## src/rtl/sha256_msg_schedule.sv

```systemverilog
// SHA-256 message-schedule producer: accepts one 512-bit block, then streams
// W_0..W_63 from a 16-word sliding window, one word per valid/ready handshake.
module sha256_msg_schedule #(
  parameter int unsigned BIT_W  = 32,
  parameter int unsigned ROUNDS = 64
) (
  input  logic                  clk,
  input  logic                  reset,
  input  logic                  blk_valid,
  output logic                  blk_ready,
  input  logic [16*BIT_W-1:0]   blk_data,
  output logic                  w_valid,
  input  logic                  w_ready,
  output logic [BIT_W-1:0]      w_out,
  output logic [5:0]            w_round,
  output logic                  w_last,
  output logic                  busy
);

  localparam int unsigned CNT_W = 6;
  localparam int unsigned WIN_N = 16;
  localparam logic [CNT_W-1:0] LAST_RND = CNT_W'(ROUNDS - 1);
  localparam logic [CNT_W-1:0] PENULT_RND = CNT_W'(ROUNDS - 2);

  typedef enum logic {
    IDLE = 1'b0,
    RUN  = 1'b1
  } state_t;

  state_t            state;
  logic [CNT_W-1:0]  cnt;
  logic [BIT_W-1:0]  win [WIN_N];
  logic [BIT_W-1:0]  w_next;

  function automatic logic [BIT_W-1:0] sig0(input logic [BIT_W-1:0] x);
    return {x[6:0], x[BIT_W-1:7]} ^ {x[17:0], x[BIT_W-1:18]} ^ (x >> 3);
  endfunction

  function automatic logic [BIT_W-1:0] sig1(input logic [BIT_W-1:0] x);
    return {x[16:0], x[BIT_W-1:17]} ^ {x[18:0], x[BIT_W-1:19]} ^ (x >> 10);
  endfunction

  // Word entering the window tail: W_{t+16} from the current window (W_t at win[0]).
  assign w_next = sig1(win[14]) + win[9] + sig0(win[1]) + win[0];

  // The presented word and its index are the window head and the round counter.
  assign w_out   = win[0];
  assign w_round = cnt;

  always_ff @(posedge clk) begin
    if (reset) begin
      state     <= IDLE;
      cnt       <= '0;
      blk_ready <= 1'b0;
      w_valid   <= 1'b0;
      w_last    <= 1'b0;
      busy      <= 1'b0;
      for (int i = 0; i < WIN_N; i++) begin
        win[i] <= '0;
      end
    end else begin
      case (state)
        IDLE: begin
          blk_ready <= 1'b1;
          if (blk_valid && blk_ready) begin
            for (int i = 0; i < WIN_N; i++) begin
              win[i] <= blk_data[(WIN_N-i)*BIT_W-1 -: BIT_W];
            end
            cnt       <= '0;
            state     <= RUN;
            blk_ready <= 1'b0;
            w_valid   <= 1'b1;
            busy      <= 1'b1;
            w_last    <= (LAST_RND == '0);
          end
        end
        RUN: begin
          if (w_ready) begin
            for (int i = 0; i < WIN_N-1; i++) begin
              win[i] <= win[i+1];
            end
            win[WIN_N-1] <= w_next;
            if (cnt == LAST_RND) begin
              // Final word consumed; ready for a new block next cycle.
              state     <= IDLE;
              cnt       <= '0;
              w_valid   <= 1'b0;
              busy      <= 1'b0;
              w_last    <= 1'b0;
              blk_ready <= 1'b1;
            end else begin
              cnt    <= cnt + CNT_W'(1);
              w_last <= (cnt == PENULT_RND);
            end
          end
        end
        default: begin
          state <= IDLE;
        end
      endcase
    end
  end

endmodule

```

## config.mk

```make
export PLATFORM = asap7
export DESIGN_NAME = sha256_msg_schedule
export DESIGN_NICKNAME = d
export VERILOG_FILES = /design/src/rtl/sha256_msg_schedule.sv
export SDC_FILE = /design/constraint.sdc
export NUM_CORES = 1
export LEC_CHECK = 0
export ABC_AREA = 1
export ABC_CLOCK_PERIOD_IN_PS = 760
export BUFFER_PORTS_ARGS = -buffer_cell BUFx3_ASAP7_75t_R
export CAP_MARGIN = 30
export CORE_MARGIN = 1.5
export CORE_UTILIZATION = 30
export CORNER = TC
export CTS_CLUSTER_SIZE = 14
export DETAILED_ROUTE_END_ITERATION = 10
export PLACE_DENSITY = 0.56
export REMOVE_ABC_BUFFERS = 1
export SLEW_MARGIN = 20
export SYNTH_ARGS = -nofsm -noshare
export SYNTH_HDL_FRONTEND = slang
export SYNTH_SLANG_ARGS = --single-unit
```

## constraint.sdc

```tcl
# times in ps, capacitances in fF
create_clock -name clk -period 760 [get_ports clk]
set_input_delay 114 -clock clk [delete_from_list [all_inputs] [get_ports clk]]
set_output_delay 114 -clock clk [all_outputs]
set_load 1 [all_outputs]
```

## asap7_excerpts/config.mk

```make
# Some lines of asap7/config.mk
# A value set with ?= is a default, which the design's own settings replace.
export DONT_USE_CELLS          = *x1p*_ASAP7* *xp*_ASAP7*
export DONT_USE_CELLS          += SDF* ICG*
export MIN_ROUTING_LAYER       ?= M2
export MIN_CLK_ROUTING_LAYER   ?= M4
export MAX_ROUTING_LAYER       ?= M7
```

## asap7_excerpts/tech.lef

```lef
# Some lines of asap7/lef/asap7_tech_1x_201209.lef
LAYER M2
  TYPE ROUTING ;
  DIRECTION HORIZONTAL ;
  WIDTH 0.018 ;
  PITCH 0.045 0.036 ;
END M2
LAYER M3
  TYPE ROUTING ;
  DIRECTION VERTICAL ;
  PITCH 0.036 ;
  WIDTH 0.018 ;
END M3
LAYER M4
  TYPE ROUTING ;
  DIRECTION HORIZONTAL ;
  PITCH 0.048 ;
  WIDTH 0.024 ;
END M4
LAYER M5
  TYPE ROUTING ;
  DIRECTION VERTICAL ;
  PITCH 0.048 ;
  WIDTH 0.024 ;
END M5
LAYER M6
  TYPE ROUTING ;
  DIRECTION HORIZONTAL ;
  PITCH 0.064 ;
  WIDTH 0.032 ;
END M6
LAYER M7
  TYPE ROUTING ;
  DIRECTION VERTICAL ;
  PITCH 0.064 ;
  WIDTH 0.032 ;
  TYPE ROUTING ;
  DIRECTION VERTICAL ;
END M7
# Some lines of asap7/lef/asap7sc7p5t_28_R_1x_220121a.lef
SITE asap7sc7p5t
  CLASS CORE ;
  SIZE 0.054 BY 0.270 ;
END asap7sc7p5t
```

## asap7_excerpts/setRC.tcl

```tcl
# Some lines of asap7/setRC.tcl
# Resistance in kohm and capacitance in fF, per um of wire. Final timing uses extracted values instead.
set_layer_rc -layer M2 -resistance 4.62311E-02 -capacitance 1.84542E-01
set_layer_rc -layer M3 -resistance 3.63251E-02 -capacitance 1.53955E-01
set_layer_rc -layer M4 -resistance 2.03083E-02 -capacitance 1.89434E-01
set_layer_rc -layer M5 -resistance 1.93005E-02 -capacitance 1.71593E-01
set_layer_rc -layer M6 -resistance 1.18619E-02 -capacitance 1.76146E-01
set_layer_rc -layer M7 -resistance 1.25311E-02 -capacitance 1.47030E-01
set_wire_rc -signal -resistance 3.23151E-02 -capacitance 1.73323E-01
set_wire_rc -clock -resistance 5.13971E-02 -capacitance 1.44549E-01
```

## asap7_excerpts/cells.lib

```liberty
/* An excerpt, not the whole library; the values are those that the flow read. It holds, for a
   selection of cell families, the type with the most instances after synthesis of run 1. Some cells
   of the worst setup path after synthesis of run 1 are included. Delay tables are given for some
   arcs of that path, cut to the rows and columns near its slews and loads. Where several tables fit
   an arc's edges, the slowest sets its delay; tables that set no delay on this path are left out.
   The other tables are samples, cut to their first index points. Units and nominal conditions, the
   same in each file, are given once. Other cells, attributes and tables are omitted. */
/* asap7/lib/NLDM/asap7sc7p5t_AO_RVT_TT_nldm_211120.lib.gz */
library (asap7sc7p5t_AO_RVT_TT_nldm_211120) {
  delay_model : table_lookup;
  capacitive_load_unit (1,ff);
  leakage_power_unit : "1pW";
  time_unit : "1ps";
  voltage_unit : "1V";
  input_threshold_pct_fall : 50;
  input_threshold_pct_rise : 50;
  nom_temperature : 25;
  nom_voltage : 0.7;
  output_threshold_pct_fall : 50;
  output_threshold_pct_rise : 50;
  slew_lower_threshold_pct_fall : 10;
  slew_lower_threshold_pct_rise : 10;
  slew_upper_threshold_pct_fall : 90;
  slew_upper_threshold_pct_rise : 90;
  operating_conditions (PVT_0P7V_25C) {
    process : 1;
    temperature : 25;
    voltage : 0.7;
  }
  lu_table_template (delay_template_7x7_x1) {
    variable_1 : input_net_transition;
    variable_2 : total_output_net_capacitance;
  }
  cell (AOI21x1_ASAP7_75t_R) {
    area : 0.11664;
    pin (Y) {
      direction : output;
      function : "(!A1 * !B) + (!A2 * !B)";
      max_capacitance : 23.04;
      timing () {
        related_pin : "A1";
        timing_sense : negative_unate;
        timing_type : combinational;
        cell_fall (delay_template_7x7_x1) {
          index_1 ("40, 80");
          index_2 ("1.44, 2.88, 5.76");
          values ( \
            "19.3821, 25.0564, 34.2292", \
            "25.2465, 32.6864, 45.0458" \
          );
        }
      }
    }
    pin (A1) {
      direction : input;
      capacitance : 1.11252;
      rise_capacitance : 1.09883;
      fall_capacitance : 1.11252;
    }
    pin (A2) {
      direction : input;
      capacitance : 0.963289;
      rise_capacitance : 0.963289;
      fall_capacitance : 0.962465;
    }
    pin (B) {
      direction : input;
      capacitance : 1.13437;
      rise_capacitance : 1.13437;
      fall_capacitance : 1.1324;
    }
  }
}
/* asap7/lib/NLDM/asap7sc7p5t_INVBUF_RVT_TT_nldm_220122.lib.gz */
library (asap7sc7p5t_INVBUF_RVT_TT_nldm_211120) {
  cell (INVx1_ASAP7_75t_R) {
    area : 0.04374;
    leakage_power () {
      value : 51.1588;
    }
    pin (Y) {
      direction : output;
      function : "!A";
      max_capacitance : 46.08;
    }
    pin (A) {
      direction : input;
      capacitance : 0.619928;
      rise_capacitance : 0.619928;
      fall_capacitance : 0.619647;
    }
  }
}
/* asap7/lib/NLDM/asap7sc7p5t_OA_RVT_TT_nldm_211120.lib.gz */
library (asap7sc7p5t_OA_RVT_TT_nldm_211120) {
  lu_table_template (delay_template_7x7_x1) {
    variable_1 : input_net_transition;
    variable_2 : total_output_net_capacitance;
  }
  cell (OAI21x1_ASAP7_75t_R) {
    area : 0.11664;
    pin (Y) {
      direction : output;
      function : "(!A1 * !A2) + (!B)";
      max_capacitance : 46.08;
      timing () {
        related_pin : "A1";
        timing_sense : negative_unate;
        timing_type : combinational;
        cell_fall (delay_template_7x7_x1) {
          index_1 ("80, 160, 320");
          index_2 ("2.88, 5.76");
          values ( \
            "27.0943, 38.0057", \
            "34.7543, 49.0812", \
            "44.2144, 63.6931" \
          );
        }
      }
    }
    pin (A1) {
      direction : input;
      capacitance : 1.1124;
      rise_capacitance : 1.1124;
      fall_capacitance : 1.09705;
    }
    pin (A2) {
      direction : input;
      capacitance : 0.952497;
      rise_capacitance : 0.952497;
      fall_capacitance : 0.952422;
    }
    pin (B) {
      direction : input;
      capacitance : 1.25069;
      rise_capacitance : 1.24855;
      fall_capacitance : 1.25069;
    }
  }
}
/* asap7/lib/NLDM/asap7sc7p5t_SEQ_RVT_TT_nldm_220123.lib */
library (asap7sc7p5t_SEQ_RVT_TT_nldm_220123) {
  power_lut_template (passive_power_template_7x1) {
    variable_1 : input_transition_time;
  }
  cell (DFFHQNx1_ASAP7_75t_R) {
    area : 0.2916;
    leakage_power () {
      value : 229.737;
    }
    pin (QN) {
      direction : output;
      function : "IQN";
      max_capacitance : 46.08;
    }
    pin (CLK) {
      direction : input;
      capacitance : 0.474736;
      rise_capacitance : 0.474467;
      fall_capacitance : 0.474736;
      internal_power () {
        when : "(!D * !QN)";
        fall_power (passive_power_template_7x1) {
          index_1 ("5, 10");
          values ( \
            "0.573837, 0.570405" \
          );
        }
      }
    }
    pin (D) {
      direction : input;
      capacitance : 0.558822;
      rise_capacitance : 0.558822;
      fall_capacitance : 0.555706;
    }
    ff (IQN,IQNN) {
      clocked_on : "CLK";
      next_state : "!D";
    }
  }
}
/* asap7/lib/NLDM/asap7sc7p5t_SIMPLE_RVT_TT_nldm_211120.lib.gz */
library (asap7sc7p5t_SIMPLE_RVT_TT_nldm_211120) {
  lu_table_template (delay_template_7x7_x1) {
    variable_1 : input_net_transition;
    variable_2 : total_output_net_capacitance;
  }
  power_lut_template (power_template_7x7_x1) {
    variable_1 : input_transition_time;
    variable_2 : total_output_net_capacitance;
  }
  cell (AND2x2_ASAP7_75t_R) {
    area : 0.08748;
    pin (Y) {
      direction : output;
      function : "(A * B)";
      max_capacitance : 92.16;
      timing () {
        related_pin : "B";
        timing_sense : positive_unate;
        timing_type : combinational;
        cell_fall (delay_template_7x7_x1) {
          index_1 ("10, 20, 40");
          index_2 ("1.44, 2.88");
          values ( \
            "20.6979, 23.8095", \
            "24.3725, 27.4639", \
            "30.8326, 34.0313" \
          );
        }
      }
    }
    pin (A) {
      direction : input;
      capacitance : 0.483326;
      rise_capacitance : 0.483326;
      fall_capacitance : 0.470103;
    }
    pin (B) {
      direction : input;
      capacitance : 0.526322;
      rise_capacitance : 0.526025;
      fall_capacitance : 0.526322;
    }
  }
  cell (AND3x1_ASAP7_75t_R) {
    area : 0.08748;
    leakage_power () {
      value : 100.76;
    }
    pin (Y) {
      direction : output;
      function : "(A * B * C)";
      max_capacitance : 46.08;
      internal_power () {
        related_pin : "C";
        rise_power (power_template_7x7_x1) {
          index_1 ("5, 10");
          index_2 ("0.72, 1.44, 2.88");
          values ( \
            "0.0961498, 0.100344, 0.104852", \
            "0.092988, 0.09699, 0.101525" \
          );
        }
      }
    }
    pin (A) {
      direction : input;
      capacitance : 0.589755;
      rise_capacitance : 0.589102;
      fall_capacitance : 0.589755;
    }
    pin (B) {
      direction : input;
      capacitance : 0.553015;
      rise_capacitance : 0.553015;
      fall_capacitance : 0.541101;
    }
    pin (C) {
      direction : input;
      capacitance : 0.55229;
      rise_capacitance : 0.55229;
      fall_capacitance : 0.539277;
    }
  }
  cell (FAx1_ASAP7_75t_R) {
    area : 0.20412;
    pin (CON) {
      direction : output;
      function : "(!A * !B) + (!A * !CI) + (!B * !CI)";
      max_capacitance : 46.08;
      timing () {
        related_pin : "B";
        timing_sense : negative_unate;
        timing_type : combinational;
        when : "(!A * CI)";
        cell_rise (delay_template_7x7_x1) {
          index_1 ("20, 40, 80");
          index_2 ("1.44, 2.88, 5.76");
          values ( \
            "31.0582, 42.4856, 65.0766", \
            "37.3889, 48.8179, 71.462", \
            "48.7859, 62.1696, 84.9943" \
          );
        }
      }
    }
    pin (SN) {
      direction : output;
      function : "(A * B * !CI) + (A * !B * CI) + (!A * B * CI) + (!A * !B * !CI)";
      max_capacitance : 46.08;
    }
    pin (A) {
      direction : input;
      capacitance : 1.82696;
      rise_capacitance : 1.82329;
      fall_capacitance : 1.82696;
    }
    pin (B) {
      direction : input;
      capacitance : 1.99671;
      rise_capacitance : 1.99586;
      fall_capacitance : 1.99671;
    }
    pin (CI) {
      direction : input;
      capacitance : 1.49446;
      rise_capacitance : 1.4923;
      fall_capacitance : 1.49446;
    }
  }
}
```

* After elaboration in Yosys (flattened, before gate mapping) *
Memory sizes are Yosys's and may differ from the RTL's.
Cells that the tools add are included.
W data, S select, Z words.

word-level totals
  bits in registers = 10
  memory bits (writable) = 512
  input bits = 516
  output and inout port bits = 42
  logic and storage cells = 117
  memories kept = 1

operators by class
  add/subtract/negate cells = 4
  equality and inequality tests = 5
  muxes and demuxes = 61
  bitwise gates (word level) = 37
  reduce and logical (&&, ||, !) cells = 4

memory list
  memory  words  width  read ports  clocked after memory_dff  wr ports  RTL line  text
  win     16     32     16          0                         16        32        logic [BIT_W-1:0] win [WIN_N];

operators with widths
  operator               number
  $mux W32               32
  $add A32 B32 Y32       3
  $xor A32 B32 Y32       2
  $or A1 B1 Y1           32
  $xor A32 B22 Y32       1
  $xor A32 B29 Y32       1
  $mux W1                21
  $mux W6                3
  $eq A6 B6 Y1 const B   2
  $pmux W6 S2            1
  $pmux W1 S2            4
  $add A6 B1 Y6 const B  1
  $ne A2 B2 Y1 const B   2
  $reduce_and A2 Y1      2
  $reduce_and A3 Y1      1
  $ne A2 B1 Y1 const B   1
  $logic_and A1 B1 Y1    1
  $not A1 Y1             1

* Logic depth before layout (Yosys ltp) *
Gate-level depths: netlist of run 1.

  word-level depth = 7
  mapped depth = 16
  gate-level depth less buffers = 16

* Worst setup path before layout of run 1 *
Ideal clock, no wire load.

  path type = reg2reg
  start = memory win[1][19] (netlist: win[0][51])
  end = memory win[15][21] (netlist: win[0][501])
  data arrival time = 547.4 ps
  data required time = 739.4 ps
  path slack = 192.0 ps
  stages on the path, launching flop included = 15
  clock period less this slack = 568.0 ps
  path through = DFFHQNx1 > XOR2x2 > XOR2x2 > FAx1 > FAx1 > INVx1 > NOR3x1 > FAx1 > OAI21x1 > NAND2x1 > AOI21x1 > AND2x2 > OAI21x1 > NAND2x1 > AOI21x1

RTL lines
  element          RTL line
  start, declared  32

* The excerpt's cells in the synthesized netlist of run 1 *
instances and area
  library cell      number  area of all instances (um^2)
  INVx1             610     26.681
  DFFHQNx1          522     152.215
  AND3x1            395     34.555
  AND2x2            211     18.458
  AOI21x1           107     12.480
  OAI21x1           87      10.148
  FAx1              62      12.655
  other types (24)  1,472   166.620
  all cells         3,466   433.813

* Worst setup path after synthesis of run 1, arc by arc *
Ideal clock, no wire load.

launch
  path type = reg2reg
  launch clock arrival = 0.0 ps

arc by arc
  library cell  arc        transitions   slew at the input (ps)  fanout  output load (fF)  arc delay (ps)
  DFFHQNx1      CLK -> QN  rise -> fall  0.0                     5       4.40              63.8
  XOR2x2        B -> Y     fall -> rise  44.6                    1       0.84              43.0
  XOR2x2        A -> Y     rise -> fall  10.8                    1       2.00              29.1
  FAx1          B -> SN    fall -> fall  13.9                    1       2.00              63.9
  FAx1          B -> CON   fall -> rise  49.1                    3       3.42              56.1
  FAx1          CON -> SN  rise -> fall  81.6                    2       1.57              31.7
  INVx1         A -> Y     fall -> rise  45.0                    2       2.56              27.8
  NOR3x1        A -> Y     rise -> fall  33.0                    2       2.82              25.0
  FAx1          A -> CON   fall -> rise  51.8                    4       3.47              54.1
  OAI21x1       A1 -> Y    rise -> fall  85.3                    4       3.49              30.0
  NAND2x1       B -> Y     fall -> rise  36.6                    3       3.76              32.3
  AOI21x1       A1 -> Y    rise -> fall  41.0                    4       3.49              27.2
  AND2x2        B -> Y     fall -> fall  32.9                    1       0.95              27.5
  OAI21x1       A2 -> Y    fall -> rise  9.0                     1       0.99              12.5
  NAND2x1       A -> Y     rise -> fall  21.1                    1       0.96              11.6
  AOI21x1       A2 -> Y    fall -> rise  13.5                    1       0.56              11.8

end of the path
  data arrival time = 547.4 ps
  data required time = 739.4 ps
  path slack = 192.0 ps

==> results by group, run 1 <==
Run status
  – Status: finished clean

GRT
  – First-pass GRT wire length: 19.7 mm
  – Largest net degree at the start of global routing: between 150 and 200
  – Total gr overflow: 0
  – Vias in the first global route: between 20,000 and 30,000
  – Gr usage total: 0.0987

Pwr
  – P_leak: approximately 420 nW
  – Maximum VDD drop: 2.28 mV
  – Pwr Density: roughly 5600 mW/mm²

Setup path
  – Reg2Reg Capture Point: win[0][501]$_DFFE_PP_
  – Path depth of the worst reg2reg path: 14
  – Setup crit start: win[0][51]$_SDFFCE_PN0P_
  – R2R setup slack: approximately 110 ps
  – Worst Path Required: 842 ps
  – Startpoint type of the worst setup path: register
  – CP arrival: between 700 and 800 ps
  – Critical path endpoint category: register
  – RR Startpoint: win[0][51]$_SDFFCE_PN0P_
  – Crit path buf inv count: 1
  – CP most frequent cell: FAx1
  – CP max-delay cell: FAx1
  – Top delay family on crit path: adder cells
  – CP max stage delay: roughly 110 ps
  – Setup CP Type: reg2reg
  – Critical path, cell by cell: XOR2x2, XOR2x2, FAx1, FAx1, INVx1, NOR3x1, FAx1, OAI21x1, NAND2x1, AOI21x1, AND2x2, OAI21x1, NAND2x1, AOI21x1
  – Max FO, Critical Path: 5

Timing
  – Worst Skew: 12.8 ps
  – Final period utilization: 0.852
  – Final Max Tran Viols: 0
  – RSZ-0062 raised after global routing: false
  – Rel. slew slack: 0.217
  – Worst-margin pin slew: around 250 ps
  – Hold Slack: about 28 ps
  – Final setup violating endpoints: 0
  – Hold Violations, Final: 0
  – Final setup margin: ~110 ps
  – Post-route minimum period: 647 ps
  – Peak Freq: 1550 MHz

Clock network
  – Post-CTS sizing: 0
  – Clk slew on worst S/H paths: around 14 ps
  – Clock H-tree levels: 2
  – CTS tree: done
  – CTS Root Cell: BUFx8
  – CTS Buffer Depth: 3
  – CTS Hold Bufs: 0
  – TritonCTS Buffers: 43
  – Sink Count: 522
  – Worst skew pair latency: around 100 ps
  – Post-CTS setup buffer count: 0

Finish
  – Ratio of cells with drive above 1 in the final layout: 0.274
  – Fill count: ~6,900
  – Ant diodes: 0
  – P&R area growth vs syn: 13.4%
  – Layout Nets: around 4,400

Floorplan
  – Die width: 41.0 µm
  – Die height: about 41 µm
  – Core area: about 0.0014 mm²
  – # rows: between 100 and 150
  – IO Pins: about 560
  – Initial Util: 0.302
  – Die area: 0.00168 mm²

Place
  – # port buffers: ~560
  – Dpl ws: approximately 110 ps
  – DP Wirelength: 10.8 mm
  – Routability cong.: about 0.59

Hold path
  – Hold path endpoint: blk_ready$_SDFFE_PP0P_
  – Hold Path Cell Cnt: 2
  – HP Class: in2reg
  – Hold_sp: reset

Synth
  – Most common cell in the netlist: INVx1
  – Largest cells by area after synthesis: DFFHQNx1 35%, AO221x1 9.4%, AND3x1 8.0%
  – Flops & latches, synth: ~520
  – Top_reg_cell synth: DFFHQNx1
  – Distinct cells, synth: 31
  – Post-synth top area share: 0.351
  – Synth area leader: DFFHQNx1
  – Asr flop ratio synth: 0
  – Syn Area/Cell: 0.125 µm²
  – Post-synth top cells: 610 x INVx1, 522 x DFFHQNx1, 395 x AND3x1, 281 x AO221x1, 273 x BUFx2
  – Mapped Area: between 400 and 500 µm²
  – Seq/Total Area, Yosys: 0.351
  – Synth warnings: 1
  – Synth Instances: approximately 3,500

Flow run
  – Max-cap violations: 0

Drt
  – Final ANT Viol Nets: 0
  – Drt total wl: ~14 mm
  – Wire per inst: roughly 3.5 µm
  – Residual DRC: 0
  – DRT iter0 DRCs: roughly 1,000
  – Drt via density: slightly below 8
  – First drt pass iteration count: 6
  – Vias: around 33,000
==> layout by cell type, fill, tap and decap left out, types with 5 or more instances in the layout <==
master    count
DFFHQNx1    522
AO221x1     281
OAI22x1      60
BUFx8         5
OAI21x1      87
NAND2x1      97
INVx1       608
BUFx16f      38
AOI22x1       8
NOR2x1      164
XOR2x2      145
BUFx3       572
AOI21x1     107
FAx1         62
BUFx6f       15
XNOR2x2      28
OR3x1         8
AND3x1      395
AO21x1      182
AO22x1      180
AND2x2      211
==> power by group <==
group	total [mW]	leakage [nW]	switching (mW)	internal (mW)
logic	1.10	281	0.649	0.449
registers	0.958	117	0.0364	0.921
clock network	0.692	21.5	0.321	0.371
total	2.75	420	1.01	1.74
==> registers in the layout, indices dropped and copies added, names as in the netlist <==
name and cells:
busy 1, blk_ready 1, state 1, win 512, w_round 6, w_last 1
==> worst reg2reg max path: stages (launching register included) <==
cell and delay (ps):
DFFHQNx1 73, XOR2x2 45, XOR2x2 30, FAx1 84, FAx1 109, INVx1 32
NOR3x1 28, FAx1 60, OAI21x1 32, NAND2x1 36, AOI21x1 30, AND2x2 29
OAI21x1 13, NAND2x1 13, AOI21x1 13
==> cell families (layout without fill, tap and decap cells) <==
kind of cell	count (synthesis)	count (layout)	share of synthesized area
buffers and inverters	904	1257	0.112
XOR/XNOR	173	173	0.0640
AO/OA/AOI/OAI	914	914	0.263
AND/OR/NAND/NOR	891	891	0.181
adder cells (fa/ha/maj)	62	62	0.0292
flip-flops	522	522	0.351
==> worst max-delay path by stage <==
stage,endpoint,slack (ps),depth (start not counted)
after floorplan,win[0][100]$_SDFFCE_PN0P_,-1759,5
after global routing,win[0][501]$_DFFE_PP_,81,14
after detailed placement,win[0][501]$_DFFE_PP_,109,14
after CTS,win[0][501]$_DFFE_PP_,105,14
after global placement,win[0][501]$_DFFE_PP_,119,14
final,win[0][501]$_DFFE_PP_,113,14
==> routing by layer <==
layer,vias to the layer above,routed length [µm],GRT usage
M2,18499,5590,0.227
M7,-,0,0
M3,1926,6220,0.178
M6,2,0,0
M1,12216,-,-
M4,493,1570,0.0391
M5,6,1070,0.0443
==> through the flow <==
stage / utilization / power, mW / instances / area (µm²) / TNS, ps
after floorplan: - / 1.88 / 3177 / 412 / -657965
after global placement: 0.332 / 2.07 / 4119 / 476 / 0
after detailed placement: 0.332 / 2.07 / 4119 / 476 / 0
after CTS: 0.342 / 2.75 / 4166 / 490 / 0
after global routing: 0.343 / 2.83 / 4170 / 492 / 0
final: 0.343 / 2.75 / 4170 / 492 / 0
==> area by class of cell <==
class | instances | area (µm²) | share of cell area
multi-input combinational | 2040 | 233 | 0.474
sequential | 522 | 152 | 0.309
timing repair buffer | 595 | 54.8 | 0.111
inverter | 615 | 27.2 | 0.0553
clock buffer | 44 | 13.2 | 0.0268
tap | 351 | 10.2 | 0.0208
clock inverter | 3 | 1.08 | 0.00219
No activity file was read; power rests on OpenSTA's default activity.
==> run 2: changes to the inputs <==
CORE_UTILIZATION = 55   (was 30)
PLACE_DENSITY = 0.85   (was 0.56)
==> results by group, run 2 (synthesis gave the netlist of run 1 again) <==
Place
  – Placed Area: 473 µm² (-0.58%)
  – DP Wirelength: 9.05 mm (-16%)
  – Routability cong.: 0.619 (+4.7%)
  – Dpl cells: 4,027 (-2.2%)
  – # port buffers: 557 (unchanged)

Clock network
  – Post-CTS sizing: 0 (unchanged)
  – Sink Count: 522 (unchanged)
  – CTS Hold Bufs: 0 (unchanged)
  – Clock H-tree levels: 2 (unchanged)
  – Worst skew pair latency: 97 ps (-7 ps)
  – Post-CTS setup buffer count: 0 (unchanged)
  – TritonCTS Buffers: 43 (unchanged)
  – Clk slew on worst S/H paths: 13 ps (about the same)
  – CTS Buffer Depth: 3 (unchanged)
  – CTS Root Cell: BUFx8
  – CTS tree: done

Timing
  – Hold Violations, Final: 0 (unchanged)
  – Worst-margin pin slew: 298 ps (+47.9 ps)
  – Final period utilization: 0.879 (+0.0272)
  – Post-route minimum period: 668 ps (+20.6 ps)
  – Hold Slack: 33.0 ps (+5.21 ps)
  – Worst Skew: 11.1 ps (-1.67 ps)
  – TNS Setup: 0 ps (unchanged)
  – RSZ-0062 raised after global routing: false
  – Final setup violating endpoints: 0 (unchanged)
  – Final Max Tran Viols: 0 (unchanged)
  – Rel. slew slack: 0.0677 (-0.150)
  – Peak Freq: 1500 MHz (-3.1%)

Finish
  – Most frequent cells in the layout: 608 x INVx1, 578 x BUFx3, 522 x DFFHQNx1, 395 x AND3x1, 281 x AO221x1
  – Largest Register: win
  – Multi-input gate area: 233 µm² (unchanged)
  – P&R area growth vs syn: 12.9%
  – Commonest non-fill, non-tap cell in the layout: INVx1
  – Ant diodes: 0 (unchanged)
  – Post-Layout Cell Count: 4,080 (-2.2%)
  – Fill count: 3,914 (-43%)
  – Storage element area: 152 µm² (unchanged)
  – Largest register FFs: 512 (unchanged)
  – Layout Nets: 4,399 (+0.091%)
  – Fin area: 490 µm² (-0.42%)
  – Ratio of cells with drive above 1 in the final layout: 0.275 (+0.000570)

Setup path
  – CP arrival: 745 ps (+16 ps)
  – Critical path endpoint category: register
  – Startpoint type of the worst setup path: register
  – Max FO, Critical Path: 5 (unchanged)
  – Setup CP Type: reg2reg
  – Worst Path Required: 837 ps (-5 ps)

GRT
  – Gr usage total: 0.144 (+0.0450)
  – Largest net degree at the start of global routing: 220 (+11%)
  – Vias in the first global route: 29,153 (+2.0%)
  – Total gr overflow: 0 (unchanged)
  – First-pass GRT wire length: 17.3 mm (-12%)

Pwr
  – P_sw: 0.977 mW (-3.0%)
  – P_leak: 422 nW (+0.59%)
  – Logic pwr share: 0.401 (about the same)
  – Pwr Density: 5550 mW/mm² (-0.69%)
  – Clk pwr share: 0.246 (-0.006)
  – Power share of the sequential group: 0.353 (+0.004)
  – Cell-internal power: 1.74 mW (about the same)
  – Maximum VDD drop: 2.22 mV (-3.0%)
  – Net Sw Frac: 0.359 (-0.00695)

Drt
  – Drt total wl: 12.1 mm (-16%)
  – Drt via density: 8.21 (+3.3%)
  – DRT iter0 DRCs: 1,020 (+2.0%)
  – First drt pass iteration count: 4 (-2)
  – Wire per inst: 2.97 µm (-14%)
  – Vias: 33,502 (+1.1%)
  – Residual DRC: 0 (unchanged)
  – Final ANT Viol Nets: 0 (unchanged)

Floorplan
  – Initial Util: 0.557 (+0.254)
  – IO Pins: 558 (unchanged)
  – Die area: 966 µm² (-43%)
  – Die width: 31.1 µm (-24%)
  – Die height: 31.1 µm (-24%)
  – # rows: 103 (-26%)
  – Core area: 779 µm² (-46%)

Hold path
  – HP Class: in2reg

Flow run
  – Max-cap violations: 0 (unchanged)

Run status
  – Status: finished clean
run 2: cell types whose count changed in the layout (fill, tap and decap cells not counted):
cell | before | now
BUFx24 | 4 | 8
CKINVDCx11 | 2 | 0
CKINVDCx6p67 | 0 | 1
CKINVDCx5p33 | 1 | 0
BUFx10 | 4 | 2
BUFx3 | 572 | 578
BUFx4f | 1 | 0
INVx8 | 2 | 3
BUFx2 | 0 | 1
BUFx6f | 15 | 11
run 2: path summary, 6_finish.rpt:
path / startpoint / endpoint / slack [ps] / cells past startpoint
worst min register to register: win[0][96]$_SDFFCE_PN0P_ / win[0][96]$_SDFFCE_PN0P_ / 52 / 1
worst max-delay path: win[0][51]$_SDFFCE_PN0P_ / win[0][501]$_DFFE_PP_ / 92 / 14
worst min-delay path: reset / blk_ready$_SDFFE_PP0P_ / 33 / 2
worst max register to register: win[0][51]$_SDFFCE_PN0P_ / win[0][501]$_DFFE_PP_ / 92 / 14
run 2: cell type report:
cell class                      instances  share of cell area
Multi-Input combinational cell       2040               0.476
Sequential cell                       522               0.311
Timing Repair Buffer                  599               0.114
Inverter                              615              0.0556
Clock buffer                           44              0.0268
Tap cell                              258              0.0154
Clock inverter                          2             0.00101
run 2: power by group through the flow:
| stage | clock network [mW] | registers [mW] | logic (mW) |
|---|---|---|---|
| 3_5_place_dp | 0 | 0.980 | 1.07 |
| 3_3_place_gp | 0 | 0.980 | 1.06 |
| 5_1_grt | 0.693 | 0.961 | 1.13 |
| 4_1_cts | 0.667 | 0.959 | 1.07 |
| 2_1_floorplan | 0 | 0.973 | 0.903 |
| 6_report | 0.668 | 0.959 | 1.09 |
run 2: layer usage:
layer | wire [µm] | GRT usage | share of wire
M4 | 1860 | 0.0599 | 0.15
M7 | 0 | 0 | 0
M6 | 4 | 0 | 0.00033
M2 | 4040 | 0.324 | 0.33
M5 | 837 | 0.0577 | 0.069
M3 | 5380 | 0.268 | 0.44
run 2: critical path: stages (launching register included):
cell and delay, ps:
DFFHQNx1 72, XOR2x2 45, XOR2x2 30, FAx1 97, FAx1 114, INVx1 34, NOR3x1 28, FAx1 59
OAI21x1 33, NAND2x1 37, AOI21x1 30, AND2x2 29, OAI21x1 13, NAND2x1 12, AOI21x1 13
run 2: through the flow:
stage                util  setup slack (ps)  power (mW)
floorplan               -             -1759        1.88
global placement    0.607               128        2.04
detailed placement  0.607               109        2.05
CTS                 0.625               106        2.70
global route        0.629              75.3        2.78
finish              0.629              92.1        2.72
